`src/rtl/pio_pkg.sv`:
```
// Shared definitions for the push-button PIO: register map and edge-select encodings.
package pio_pkg;

  typedef enum logic [1:0] {
    ADDR_DATA = 2'd0,
    ADDR_DIR  = 2'd1,
    ADDR_MASK = 2'd2,
    ADDR_EDGE = 2'd3
  } addr_e;

  typedef enum logic [1:0] {
    EDGE_FALLING = 2'd0,
    EDGE_RISING  = 2'd1,
    EDGE_ANY     = 2'd2
  } edge_type_e;

  // Edge detect on a debounced level and its one-cycle-delayed copy.
  function automatic logic edge_hit(logic cur, logic prev, int unsigned etype);
    logic hit;
    hit = 1'b0;
    case (etype)
      int'(EDGE_FALLING): hit = prev & ~cur;
      int'(EDGE_RISING):  hit = ~prev & cur;
      default:            hit = prev ^ cur;
    endcase
    return hit;
  endfunction

endpackage

```
`src/rtl/pio_debounce.sv`:
```
// One button bit: two-flop synchronizer, stability counter, debounced level and edge pulse.
module pio_debounce
  import pio_pkg::*;
#(
  parameter int unsigned DEBOUNCE_CYCLES = 50000,
  parameter int unsigned EDGE_TYPE       = 0
) (
  input  logic clk,
  input  logic reset,
  input  logic din,
  output logic stable,
  output logic edge_det
);

  localparam int unsigned     CW   = $clog2(DEBOUNCE_CYCLES);
  localparam logic [CW-1:0]   LAST = CW'(DEBOUNCE_CYCLES - 1);

  logic          sync1;
  logic          sync2;
  logic          stable_d;
  logic [CW-1:0] count;

  always_ff @(posedge clk) begin
    if (reset) begin
      sync1    <= 1'b1;
      sync2    <= 1'b1;
      stable   <= 1'b1;
      stable_d <= 1'b1;
      count    <= '0;
    end else begin
      sync1    <= din;
      sync2    <= sync1;
      stable_d <= stable;
      // Any return to the accepted level restarts the count, so bounces never accumulate.
      if (sync2 == stable) begin
        count <= '0;
      end else if (count == LAST) begin
        stable <= sync2;
        count  <= '0;
      end else begin
        count <= count + 1'b1;
      end
    end
  end

  assign edge_det = edge_hit(stable, stable_d, EDGE_TYPE);

endmodule

```
`src/rtl/pio_button_in.sv`:
```
// Avalon-MM push-button input port: 8 debounced inputs, edge capture with W1C and masked level irq.
module pio_button_in
  import pio_pkg::*;
#(
  parameter int unsigned DEBOUNCE_CYCLES = 50000,
  parameter int unsigned EDGE_TYPE       = 0
) (
  input  logic       clk,
  input  logic       reset,
  input  logic [1:0] address,
  input  logic       chipselect,
  input  logic       write_n,
  input  logic [7:0] writedata,
  output logic [7:0] readdata,
  input  logic [7:0] in_port,
  output logic       irq
);

  logic [7:0] stable;
  logic [7:0] edge_det;
  logic [7:0] mask;
  logic [7:0] edgecapture;
  logic [7:0] rd_mux;
  logic       wr_en;

  for (genvar i = 0; i < 8; i++) begin : g_bit
    pio_debounce #(
      .DEBOUNCE_CYCLES(DEBOUNCE_CYCLES),
      .EDGE_TYPE      (EDGE_TYPE)
    ) u_debounce (
      .clk     (clk),
      .reset   (reset),
      .din     (in_port[i]),
      .stable  (stable[i]),
      .edge_det(edge_det[i])
    );
  end

  assign wr_en = chipselect & ~write_n;

  always_comb begin
    rd_mux = '0;
    case (address)
      ADDR_DATA: rd_mux = stable;
      ADDR_DIR:  rd_mux = '0;
      ADDR_MASK: rd_mux = mask;
      ADDR_EDGE: rd_mux = edgecapture;
      default:   rd_mux = '0;
    endcase
  end

  always_ff @(posedge clk) begin
    if (reset) begin
      mask        <= '0;
      edgecapture <= '0;
      readdata    <= '0;
    end else begin
      if (wr_en && address == ADDR_MASK) begin
        mask <= writedata;
      end
      // New edges are ORed in after the clear so a coincident set wins.
      if (wr_en && address == ADDR_EDGE) begin
        edgecapture <= (edgecapture & ~writedata) | edge_det;
      end else begin
        edgecapture <= edgecapture | edge_det;
      end
      readdata <= rd_mux;
    end
  end

  assign irq = |(edgecapture & mask);

endmodule
```
`config.mk`:
```
export PLATFORM = asap7
export DESIGN_NAME = pio_button_in
export DESIGN_NICKNAME = d
export VERILOG_FILES = /design/src/rtl/pio_pkg.sv /design/src/rtl/pio_debounce.sv /design/src/rtl/pio_button_in.sv
export SDC_FILE = /design/constraint.sdc
export NUM_CORES = 1
export LEC_CHECK = 0
export ABC_AREA = 1
export BUFFER_PORTS_ARGS = -buffer_cell BUFx2_ASAP7_75t_R
export CAP_MARGIN = 20
export CELL_PAD_IN_SITES_DETAIL_PLACEMENT = 1
export CELL_PAD_IN_SITES_GLOBAL_PLACEMENT = 1
export CORE_MARGIN = 1.5
export CORE_UTILIZATION = 35
export CORNER = TC
export DETAILED_ROUTE_END_ITERATION = 16
export GPL_ROUTABILITY_DRIVEN = 1
export PLACE_DENSITY = 0.7
export SLEW_MARGIN = 20
export SYNTH_ARGS = -nofsm -noshare
export SYNTH_HDL_FRONTEND = slang
export SYNTH_HIERARCHICAL = 1
export SYNTH_MINIMUM_KEEP_SIZE = 0
export SYNTH_SLANG_ARGS = --single-unit
```
`constraint.sdc`:
```
# times in ps, capacitances in fF
create_clock -name clk -period 500 [get_ports clk]
set_clock_uncertainty 15 [all_clocks]
set_input_delay 25 -clock clk [delete_from_list [all_inputs] [get_ports clk]]
set_output_delay 25 -clock clk [all_outputs]
set_load 2 [all_outputs]
```
**Yosys cells after proc, flatten, opt, wreduce, memory -nomap -nowiden**

Cells that the tools add are included.

- Add/sub/neg operators: 8
- Equal/unequal tests: 19
- Mux-type cells: 2
- Bitwise gates (word level): 31
- Reductions and logical operators: 20

Operators with widths:

| kind | count |
|---|---|
| $add A16 B1 Y16 const B | 8 |
| $eq A16 B16 Y1 const B | 8 |
| $pmux W8 S4 | 1 |
| $reduce_or A3 Y1 | 8 |
| $not A1 Y1 | 17 |
| $and A8 B8 Y8 | 2 |
| $or A8 B8 Y8 | 2 |
| $reduce_and A2 Y1 | 8 |
| $and A1 B1 Y1 | 9 |
| $eq A1 B1 Y1 | 8 |
| $mux W8 | 1 |
| $not A8 Y8 | 1 |
| $reduce_or A8 Y1 | 1 |
| $eq A2 B2 Y1 const B | 2 |
| $eq A2 B1 Y1 const B | 1 |
| $logic_and A1 B1 Y1 | 2 |
| $logic_not A2 Y1 | 1 |

- Flip-flop bits (word level): 184
- Bits of input ports: 22
- Output and inout port bits: 9
- Word-level logic and storage cells: 123

**Longest topological paths before layout**

Gate-level depths: netlist of the first run.

- Depth after elaboration: 4
- Gate-level depth with buffers: 8
- Mapped depth without buffers: 7

**By module**

Netlist of the first run, hierarchy kept.

Modules (own cells, without submodules):

| module | instances | cells an instance | area an instance (µm²) | sequential area each (µm²) |
|---|---|---|---|---|
| pio_debounce | 8 | 128 | 17.161 | 5.832 |
| pio_button_in | 1 | 147 | 18.094 | 6.998 |

**Worst setup path after synthesis of the first run**

OpenSTA, ideal clock, no wires.

- Path kind: reg2reg
- Start point: register g_bit[0].u_debounce.count[9]
- End point: register g_bit[0].u_debounce.count[10]
- Setup time: 20.8 ps
- Arrival: 215.6 ps
- Required time: 464.2 ps
- Slack: 248.6 ps
- Stages on the path, launching flop included: 8
- Path buffers: 1
- Clock period less this slack: 251.4 ps
- Cell sequence: DFFHQNx1 > NOR2x2 > NAND2x2 > NOR2x2 > INVx2 > OAI21x1 > BUFx12f > AOI21x1

- Word-level cells in the longest chain between the ends: 2
- Elaborated cells between the ends (all ways): 3
- Classes of those cells: add/sub: 1; eq/ne: 1; reduce/logical: 1

Ends and longest elaborated chain:

| what | RTL line | RTL |
|---|---|---|
| start: declaration | pio_debounce.sv:21 | `logic [CW-1:0] count;` |
| start signal: assignment | pio_debounce.sv:41 | `count <= count + 1'b1;` |
| branches (longest 2 deep; another with $add A16 B1 Y16) | - |  |

Several ways; the timed one is not identified.
A chain may end at the register's enable or synchronous reset.

**Final worst setup path of the first run**

- Start point: register g_bit[4].u_debounce.count[10]
- End point: register g_bit[4].u_debounce.count[9]

- Word-level cells in the longest chain between the ends: 2

Ends and longest elaborated chain:

| what | RTL line | RTL |
|---|---|---|
| start: declaration | pio_debounce.sv:21 |  |
| start signal: assignment | pio_debounce.sv:41 |  |
| $eq A16 B16 Y1 | pio_debounce.sv:37 | `end else if (count == LAST) begin` |
| $reduce_or A3 Y1 (no line) | - |  |

No other way between the ends.

==> results.tsv, run 1 <==
metric	value	unit
wl_per_cell	1.67	µm
wirelength	2400	µm
clock_sinks	184	
syn_area_per_cell	0.133	µm²
cts_resized	0	
antenna-diode-count	0	
synth-warning-count	40	
dieArea	579	µm²
rrSetupSlack	198	ps
slew_headroom	34.0	%
io_pins	31	
synth.distinct_cells	25	
maxCapViolCount	0	
drive_gt1_share	28.3	%
rsz0062_at_grt	no	
crit_start	g_bit[4].u_debounce/count[10]	
dieHeight	24.1	µm
r2r_end	g_bit[4].u_debounce/count[9]	
cp.required	561	ps
vdd_drop_max	1.85	mV
firstDrtPassIters	3	
htree_levels	4	
seq_area_frac_synth	34.5	%
syn_nets	1193	
critPathCaptureType	flip-flop	
crit_path_end	g_bit[4].u_debounce/count[9]	
grt_pass1_wl	4060	µm
cts_buffer_depth	2	
timing.fmax	3310	MHz
fin_ws	198	ps
reg2reg_depth	6	
grt_overflow_total	0	
final_cells	1438	
die_w	24.1	µm
setup_viol	0	
tns	0	ps
slew_violations	0	
track_usage	5.19	%
grt_pass1_vias	9022	
synthesis.area	155	µm²
num-nets-final	1293	
postRouteAntennaNets	0	
start_util	35.6	%
place.port_buffers	30	
p_leak	139	nW
worstHoldPathType	in2reg	
post-place-ws	176	ps
area_delta_synth_final	8.66	%
via_count	8953	
fp-row-count	77	
grt_max_degree	17	
cts_tree	built	
finalHoldViolCount	0	
coreArea	437	µm²
worstPathArrival	364	ps
clk_latency	88	ps
r2r-start	g_bit[4].u_debounce/count[10]	
finalCriticalPeriod	302	ps
vias_per_cell	6.23	
gp_congestion	0.524	
clk_pin_slew	19	ps
drt_iter0_markers	160	
cts_buffers	17	
worstPathMaxFanout	15	
worstMarginPinSlew	211	ps
ys_seq_elements	184	
cts_root_buf	BUFx4	
synthCells	1171	
dpl.hpwl	1750	µm
drc	0	
dp.cells	1321	
critPathKind	reg2reg	
powerDensity	4970	nW/µm²
cp-start-kind	flip-flop	
status	completed	
finalCritPeriodShare	60.4	%
==> cells in the final DEF (no fill, tap or decap), drive strengths merged <==
master,count
NOR2,268
DFFHQN,184
NAND2,151
BUF,140
INV,138
AOI21,96
AO21,72
NAND3,65
XOR2,48
AND2,33
AND3,24
OAI21,16
XNOR2,16
OR3,12
AOI22,9
OR2,8
OAI22,2
OA22,1
CKINVDC,1
==> worst max-delay path: stages (launching register included) <==
cell      delay [ps]
DFFHQNx1          79
AND2x4            32
NAND2x2           10
NOR2x2            16
INVx2              9
OAI21x1           89
AOI21x1           28
==> logic make-up after synthesis <==
family	Yosys count	synth area share (%)
compound gates	196	13.6
xor+xnor	64	6.61
buf+inv	166	7.23
flops	184	34.5
simple gates	561	38.1
==> metrics by stage <==
step                      hold WS (ps)  area, µm²  total power, W  util [%]
after floorplan                   12.1        155        0.000479         -
after global placement            30.8        157        0.000485      36.0
after detailed placement          31.6        157        0.000485      36.0
after CTS                        0.419        169        0.000847      38.6
after global routing              2.04        169        0.000861      38.7
final                             8.57        169        0.000840      38.7
==> cell usage after synthesis <==
library cell	n	area share [%]
AND2x2	24	1.4
AND2x4	9	0.84
AND3x1	24	1.4
AO21x1	72	4.1
AOI21x1	96	7.2
AOI22x1	9	0.84
BUFx12f	9	1.5
BUFx2	11	0.52
BUFx3	9	0.51
BUFx6f	9	0.84
DFFHQNx1	184	35
INVx1	103	2.9
INVx2	25	0.94
NAND2x1	126	7.1
NAND2x2	25	2.3
NAND3x1	65	6.7
NOR2x1	211	12
NOR2x2	57	5.3
OA22x2	1	0.094
OAI21x1	16	1.2
OAI22x1	2	0.19
OR2x2	8	0.45
OR3x1	12	0.68
XNOR2x2	16	1.7
XOR2x2	48	5.0
==> where the power goes <==
part           internal [W]  total [W]  leakage, nW  switching, W
sequential         0.000439   0.000441         40.2    0.00000263
clock              0.000186   0.000361         7.50      0.000175
combinational     0.0000162  0.0000377         91.7     0.0000214
==> registers in the layout (all words and copies together) (netlist names) <==
register / flops
edgecapture: 8
g_bit.u_debounce/stable_d: 8
g_bit.u_debounce/count: 128
g_bit.u_debounce/sync1: 8
g_bit.u_debounce/stable: 8
g_bit.u_debounce/sync2: 8
readdata: 8
mask: 8
==> final cells by class <==
cell class / instances / area, µm²
fill: 2551 / 268
multi-input combinational: 821 / 90.5
sequential: 184 / 53.7
timing repair buffer: 119 / 8.79
inverter: 128 / 5.96
tap: 154 / 4.49
clock buffer: 21 / 4.20
clock inverter: 11 / 1.24
==> worst min-delay path by stage <==
stage / startpoint / to / cells past startpoint
floorplan: reset / g_bit[0].u_debounce/stable / 2
global placement: g_bit[2].u_debounce/sync1 / g_bit[2].u_debounce/sync2 / 1
detailed placement: g_bit[6].u_debounce/sync1 / g_bit[6].u_debounce/sync2 / 1
CTS: address[0] / readdata[2] / 5
global route: chipselect / mask[2] / 5
finish: chipselect / mask[7] / 5
==> per-layer routing <==
metal  wire [µm]  vias to the layer above  track usage (%)
M1             -                     3867                -
M2          1100                     4930             12.2
M3          1170                      129             10.3
M4            92                       27             1.60
M5            36                        0             1.24
M6             0                        0                0
M7             0                        -                0
==> what timing repair did <==
item | 4_1_cts | 5_1_grt
endpoints found under the hold margin | 39 | 2
hold buffers | 84 | 1
setup buffers | 0 | 0
(Power assumes the default switching activity.)
==> run 2, diff against run 1 <==
ABC_AREA = 0   (was 1)
PLACE_DENSITY = 0.72   (was 0.7)
clock period = 270 ps   (was 500 ps; I/O delays follow)
==> run 2 against run 1 <==
- clock power is 100% higher
- utilization is 5.0 points higher
- worst hold slack worse by 4.1 ps
- die area is 19% lower
- wire length is 11% lower
- sequential power is 85% higher
- total power is 94% higher
- largest power group unchanged
- highest routed layer unchanged
==> results.tsv, run 2 <==
metric	value	unit	change
synthXorXnorAreaFrac	5.27	%	-1.3 points
antenna-diode-count	0		unchanged
finalCriticalPeriod	264	ps	-38.5 ps
yosysTopAreaCellShare	44.1	%	+9.6 points
clock_sinks	184		unchanged
powerDensity	10900	nW/µm²	+120%
cts_buffer_depth	2		unchanged
power.switching	0.000356	W	+79%
maxCapViolCount	0		unchanged
final_cells	1226		-15%
m4_length	95	µm	+3.3%
postRouteAntennaNets	0		unchanged
grt_overflow_total	0		unchanged
largest_register	g_bit.u_debounce/count		
slew_headroom	54.9	%	+21 points
synthFlopType	DFFHQNx1		
cts_tree	built		
synthTopCellsByCount	184 x DFFHQNx1, 72 x NAND2x1, 67 x INVx1, 64 x OAI21x1, 56 x OR3x1		
die_w	21.6	µm	-10%
finalHoldViolCount	0		unchanged
via_count	8032		-10%
dr_wl_m3	1070	µm	-8.5%
track_usage	5.63	%	+0.44 points
crit_slowest_cell	DFFHQNx1		
area_delta_synth_final	22.4	%	
drt-m2-wl	931	µm	-15%
grt.busiest_layer	M2		
synthCells	835		-29%
p_leak	154	nW	+11%
seq_area_frac_synth	44.1	%	+9.6 points
drc	0		unchanged
synth_comb_area_leader	simple AND/OR/NAND/NOR gates		
synth-compound-area-share	14.6	%	+0.99 points
cp-start-kind	flip-flop		
cp_top_family	compound AO/OA/AOI/OAI gates		
clock_power_share	45.1	%	+2.1 points
dieHeight	21.6	µm	-10%
cts_root_buf	BUFx4		
status	completed		
synth.top_cells.by_area	DFFHQNx1 44%, OAI21x1 6.1%, NAND2x1 5.2%		
start_util	35.7	%	+0.083 points
dp.cells	1073		-19%
syn_area_per_cell	0.146	µm²	+9.8%
switching_share	21.9	%	-1.8 points
dieArea	468	µm²	-19%
p_comb_share	4.7	%	+0.2 points
coreArea	341	µm²	-22%
firstDrtPassIters	4		+1
rsz0062_at_grt	yes		
setup_viol	0		unchanged
worstHoldPathType	in2reg		
gp_congestion	0.517		-1.4%
cts_buffers	17		unchanged
utilization	43.7	%	+5.0 points
m2_usage	13.0	%	+0.85 points
timing.fmax	3790	MHz	+15%
worstPathArrival	328	ps	-36 ps
slew_violations	0		unchanged
vdd_drop_max	5.07	mV	+170%
drt_iter0_markers	152		-5.0%
yosys.area_share.simple	30.5	%	-7.6 points
m3_usage	11.6	%	+1.3 points
finalCritPeriodShare	97.6	%	+37 points
io_pins	31		unchanged
clk_latency	87	ps	-2 ps
dpl.hpwl	1490	µm	-15%
critPathKind	reg2reg		
p_int	0.00127	W	+98%
ys_seq_elements	184		unchanged
final_cell_mix	184 x DFFHQNx1, 129 x BUFx3, 119 x BUFx2		
path_cells	OR2x2 > OR4x1 > OA31x2 > OA211x2		
clk_pin_slew	20	ps	about the same
grt_pass1_wl	3520	µm	-13%
fp-row-count	68		-12%
synth_most_common_cell	DFFHQNx1		
wl_per_cell	1.74	µm	+4.3%
syn_nets	857		-28%
synth.distinct_cells	28		+12%
worstMarginPinSlew	144	ps	-67.1 ps
cp.required	334	ps	-227 ps
grt_pass1_vias	7787		-14%
worstPathMaxFanout	15		unchanged
synthesis.area	122	µm²	-22%
htree_levels	4		unchanged
place.port_buffers	30		unchanged
crit_buf_inv	0		-1
worst_hold_slack	4.46	ps	-4.11 ps
p_seq_share	50.2	%	-2.3 points
largest_register_ff_count	128		unchanged
num-nets-final	1100		-15%
gr-usage-m4	1.50	%	-0.094 points
final_common_cell	DFFHQNx1		
vias_per_cell	6.55		+5.2%
grt_max_degree	25		+8
drive_gt1_share	46.3	%	+18 points
async_flop_share	0	%	unchanged
synth-warning-count	40		unchanged
slowest_delay	55	ps	-35 ps
synth_fa_ha_area_share	0	%	unchanged
wirelength	2130	µm	-11%
critPathCaptureType	flip-flop		
synth_top_area_cell	DFFHQNx1		
==> run 2: cell types whose count changed after synthesis, sizes merged, moves of 42 or more <==
cell   previous run  this run
NOR2            268        17
AOI21            96         8
NAND2           151        72
NAND3            65         0
AO21             72         8
INV             128        68
OAI21            16        64
OR3              12        56
OR4               0        42
==> run 2: routing by layer <==
metal	vias up	part of all wire, %
M1	3380	-
M2	4431	44
M3	193	50
M4	28	4.5
M5	0	1.5
M6	0	0
M7	-	0
==> run 2: power groups by stage <==
| stage | logic [W] | clock network [W] | registers, W |
|---|---|---|---|
| 2_1_floorplan | 0.0000339 | 0 | 0.000847 |
| 3_3_place_gp | 0.0000503 | 0 | 0.000847 |
| 3_5_place_dp | 0.0000507 | 0 | 0.000847 |
| 4_1_cts | 0.0000717 | 0.000745 | 0.000818 |
| 5_1_grt | 0.0000800 | 0.000767 | 0.000816 |
| 6_report | 0.0000758 | 0.000734 | 0.000817 |
==> run 2: final timing paths <==
check,startpoint,end,slack [ps],cells past startpoint
max,g_bit[5].u_debounce/count[8],g_bit[5].u_debounce/count[12],6,4
min,in_port[5],g_bit[5].u_debounce/sync1,4,6
max reg2reg,g_bit[5].u_debounce/count[8],g_bit[5].u_debounce/count[12],6,4
min reg2reg,g_bit[6].u_debounce/sync1,g_bit[6].u_debounce/sync2,27,1
==> run 2: worst reg2reg max path, stage delays in order, from the launching register on <==
cell and delay, ps:
DFFHQNx1 55, OR2x2 31, OR4x1 51, OA31x2 52, OA211x2 54
==> run 2: repair_timing <==
item | 4_1_cts | 5_1_grt
hold buffers | 88 | 2
hold endpoints to repair | 54 | 2
setup buffers | 10 | 22
gates resized for setup | 2 | 1
endpoints found under the setup margin | 4 | 9
pin swaps | 1 | 5
==> run 2: through the flow <==
| step | cell area [µm²] | power, W | setup slack (ps) | setup TNS [ps] |
|---|---|---|---|---|
| global route | 149 | 0.00166 | -4.58 | -4.58 |
| floorplan | 122 | 0.000881 | 16.2 | 0 |
| detailed placement | 133 | 0.000898 | -3.35 | -3.35 |
| global placement | 133 | 0.000897 | 0.142 | 0 |
| finish | 149 | 0.00163 | 6.35 | 0 |
| CTS | 147 | 0.00163 | -0.637 | -0.637 |
==> run 2: area by class of cell <==
class                           count  area [µm²]
Fill cell                        2050         192
Tap cell                          136        3.97
Inverter                           68        3.00
Clock buffer                       23        5.12
Clock inverter                      8        1.04
Multi-Input combinational cell    553        61.3
Sequential cell                   184        53.7
Timing Repair Buffer              254        20.8
==> run 2: cells by family (layout without fill, tap and decap cells) <==
logic type | Yosys count | after routing
AO/OA/AOI/OAI | 148 | 148
XOR/XNOR | 40 | 40
buffers and inverters | 98 | 353
flip-flops | 184 | 184
AND/OR/NAND/NOR | 365 | 365
==> run 3, diff against run 2 <==
CELL_PAD_IN_SITES_DETAIL_PLACEMENT = 2   (was 1)
CELL_PAD_IN_SITES_GLOBAL_PLACEMENT = 2   (was 1)
PLACE_DENSITY = 0.8   (was 0.72)
==> run 3 against run 2 <==
- clock-buffer cell count decreased by 4
- global-route usage increased by 0.72 points
- clock power decreased by 10%
- maximum frequency decreased by 0.77%
- first-iteration DRC count decreased by 1.3%
- sequential cell count unchanged
- design area increased by 0.25%
- worst setup slack got worse by 2.1 ps
- critical path type unchanged
- critical endpoint is now g_bit[6].u_debounce/count[12]
- highest routed layer unchanged
==> results.tsv, run 3 (synthesis results as in run 2) <==
metric	value	unit	change
worstPathMaxFanout	15		unchanged
coreArea	341	µm²	unchanged
cts_root_buf	BUFx4		
p_leak	152	nW	-1.2%
die_w	21.6	µm	unchanged
dpl.hpwl	1610	µm	+7.9%
reg2reg_depth	4		unchanged
final_common_cell	DFFHQNx1		
multiInputGateArea	61.3	µm²	about the same
rsz0062_at_grt	yes		
largest_register_ff_count	128		unchanged
final_cells	1228		+0.16%
rrSetupSlack	4	ps	-2 ps
stdcell_area	149	µm²	+0.25%
fp-row-count	68		unchanged
gp_congestion	0.520		+0.48%
cp.required	337	ps	+2 ps
critPathCaptureType	flip-flop		
status	completed		
area_delta_synth_final	22.7	%	
dieHeight	21.6	µm	unchanged
powerDensity	10400	nW/µm²	-4.9%
clock_sinks	184		unchanged
track_usage	6.35	%	+0.72 points
worst_hold_slack	4.07	ps	-0.385 ps
antenna-diode-count	0		unchanged
timing.fmax	3760	MHz	-0.77%
dieArea	468	µm²	unchanged
setup_viol	0		unchanged
via_count	8120		+1.1%
min_from	in_port[0]		
grt_pass1_wl	3910	µm	+11%
r2r-start	g_bit[6].u_debounce/count[9]		
num-nets-final	1101		+0.091%
vias_per_cell	6.61		+0.93%
cts_tree	built		
finalCritPeriodShare	98.4	%	+0.76 points
start_util	35.7	%	unchanged
worstMarginPinSlew	138	ps	-5.86 ps
cts_buffer_depth	2		unchanged
hold_end	g_bit[0].u_debounce/sync1		
wl_per_cell	2.05	µm	+18%
placed_cell_area	134	µm²	+0.50%
grt_max_degree	19		-24%
drc	0		unchanged
finalCriticalPeriod	266	ps	+2.05 ps
fin_ws	4.30	ps	-2.05 ps
finalHoldViolCount	0		unchanged
fillerInstances	2021		-1.4%
dp.cells	1080		+0.65%
postRouteAntennaNets	0		unchanged
grt_overflow_total	0		unchanged
r2r_end	g_bit[6].u_debounce/count[12]		
seqCellArea	53.7	µm²	unchanged
grt_pass1_vias	8299		+6.6%
largest_register	g_bit.u_debounce/count		
wirelength	2520	µm	+18%
clk_latency	91	ps	+4 ps
htree_levels	4		unchanged
io_pins	31		unchanged
post-place-ws	0.243	ps	+3.59 ps
slew_headroom	56.8	%	+1.8 points
maxCapViolCount	0		unchanged
drive_gt1_share	46.5	%	+0.19 points
worstHoldPathType	in2reg		
critPathKind	reg2reg		
drt_iter0_markers	150		-1.3%
place.port_buffers	30		unchanged
hold-path-cell-count	6		unchanged
cts_buffers	17		unchanged
vdd_drop_max	4.46	mV	-12%
worstPathArrival	332	ps	+4 ps
firstDrtPassIters	3		-1
cp-start-kind	flip-flop		
clk_pin_slew	20	ps	about the same
final_cell_mix	184 x DFFHQNx1, 127 x BUFx3, 123 x BUFx2		
slew_violations	0		unchanged
==> run 3: cell count changes in the layout (fill, tap and decap cells not counted) <==
cell / delta
BUFx10: -1
CKINVDCx5p33: +4
BUFx6f: -1
INVx8: +1
CKINVDCx8: +1
INVx5: -2
OR4x2: +1
OR4x1: -1
CKINVDCx6p67: +1
BUFx3: -2
BUFx24: -3
BUFx2: +4
==> run 3: area by class of cell <==
type,instances,area share [%]
Inverter,68,2.01
Clock buffer,19,2.41
Sequential cell,184,36.0
Clock inverter,13,1.96
Multi-Input combinational cell,553,41.1
Tap cell,136,2.66
Timing Repair Buffer,255,13.9
==> run 3: report_power, final <==
| group | leakage, nW | internal [W] | switching (W) | total [W] |
|---|---|---|---|---|
| registers | 40.2 | 0.000811 | 0.00000470 | 0.000816 |
| logic | 105 | 0.0000410 | 0.0000353 | 0.0000764 |
| clock network | 7.24 | 0.000307 | 0.000351 | 0.000658 |
| total | 152 | 0.00116 | 0.000391 | 0.00155 |
==> run 3: worst max path at each step <==
| stage | startpoint | to | slack, ps | depth (start not counted) |
|---|---|---|---|---|
| 6_report | g_bit[6].u_debounce/count[9] | g_bit[6].u_debounce/count[12] | 4 | 4 |
| 3_3_place_gp | g_bit[1].u_debounce/count[2] | g_bit[1].u_debounce/count[12] | 4 | 5 |
| 4_1_cts | mask[3] | irq | 0.2 | 3 |
| 5_1_grt | mask[4] | irq | -6 | 3 |
| 2_1_floorplan | g_bit[0].u_debounce/count[0] | g_bit[0].u_debounce/count[7] | 16 | 5 |
| 3_5_place_dp | g_bit[1].u_debounce/count[2] | g_bit[1].u_debounce/count[12] | 0.2 | 5 |
==> run 3: layer usage <==
| metal | share of wire (%) | vias to the layer above | track usage [%] | wire [µm] |
|---|---|---|---|---|
| M1 | - | 3383 | - | - |
| M2 | 41 | 4554 | 13.5 | 1030 |
| M3 | 54 | 148 | 14.1 | 1360 |
| M4 | 3.5 | 35 | 1.61 | 88 |
| M5 | 1.7 | 0 | 1.41 | 43 |
| M6 | 0 | 0 | 0 | 0 |
| M7 | 0 | - | 0 | 0 |
==> run 3: what timing repair did <==
action,4_1_cts,5_1_grt
resized for setup,0,4
gates cloned,0,0
setup buffers,1,21
endpoints found under the setup margin,1,17
hold buffers,90,4
hold endpoints to repair,54,4
pin swaps,0,5
==> run 3: critical path, cell delays in order, from the launching register on <==
cell      delay (ps)
DFFHQNx1          55
OR2x2             32
OR4x1             52
OA31x2            49
OA211x2           50
==> run 3: stage by stage <==
stage / power [W] / setup TNS [ps] / utilization, %
after CTS: 0.00155 / 0 / 43.1
after global placement: 0.000897 / 0 / 39.2
after floorplan: 0.000881 / 0 / -
after global routing: 0.00159 / -9.99 / 43.8
after detailed placement: 0.000898 / 0 / 39.2
final: 0.00155 / 0 / 43.8
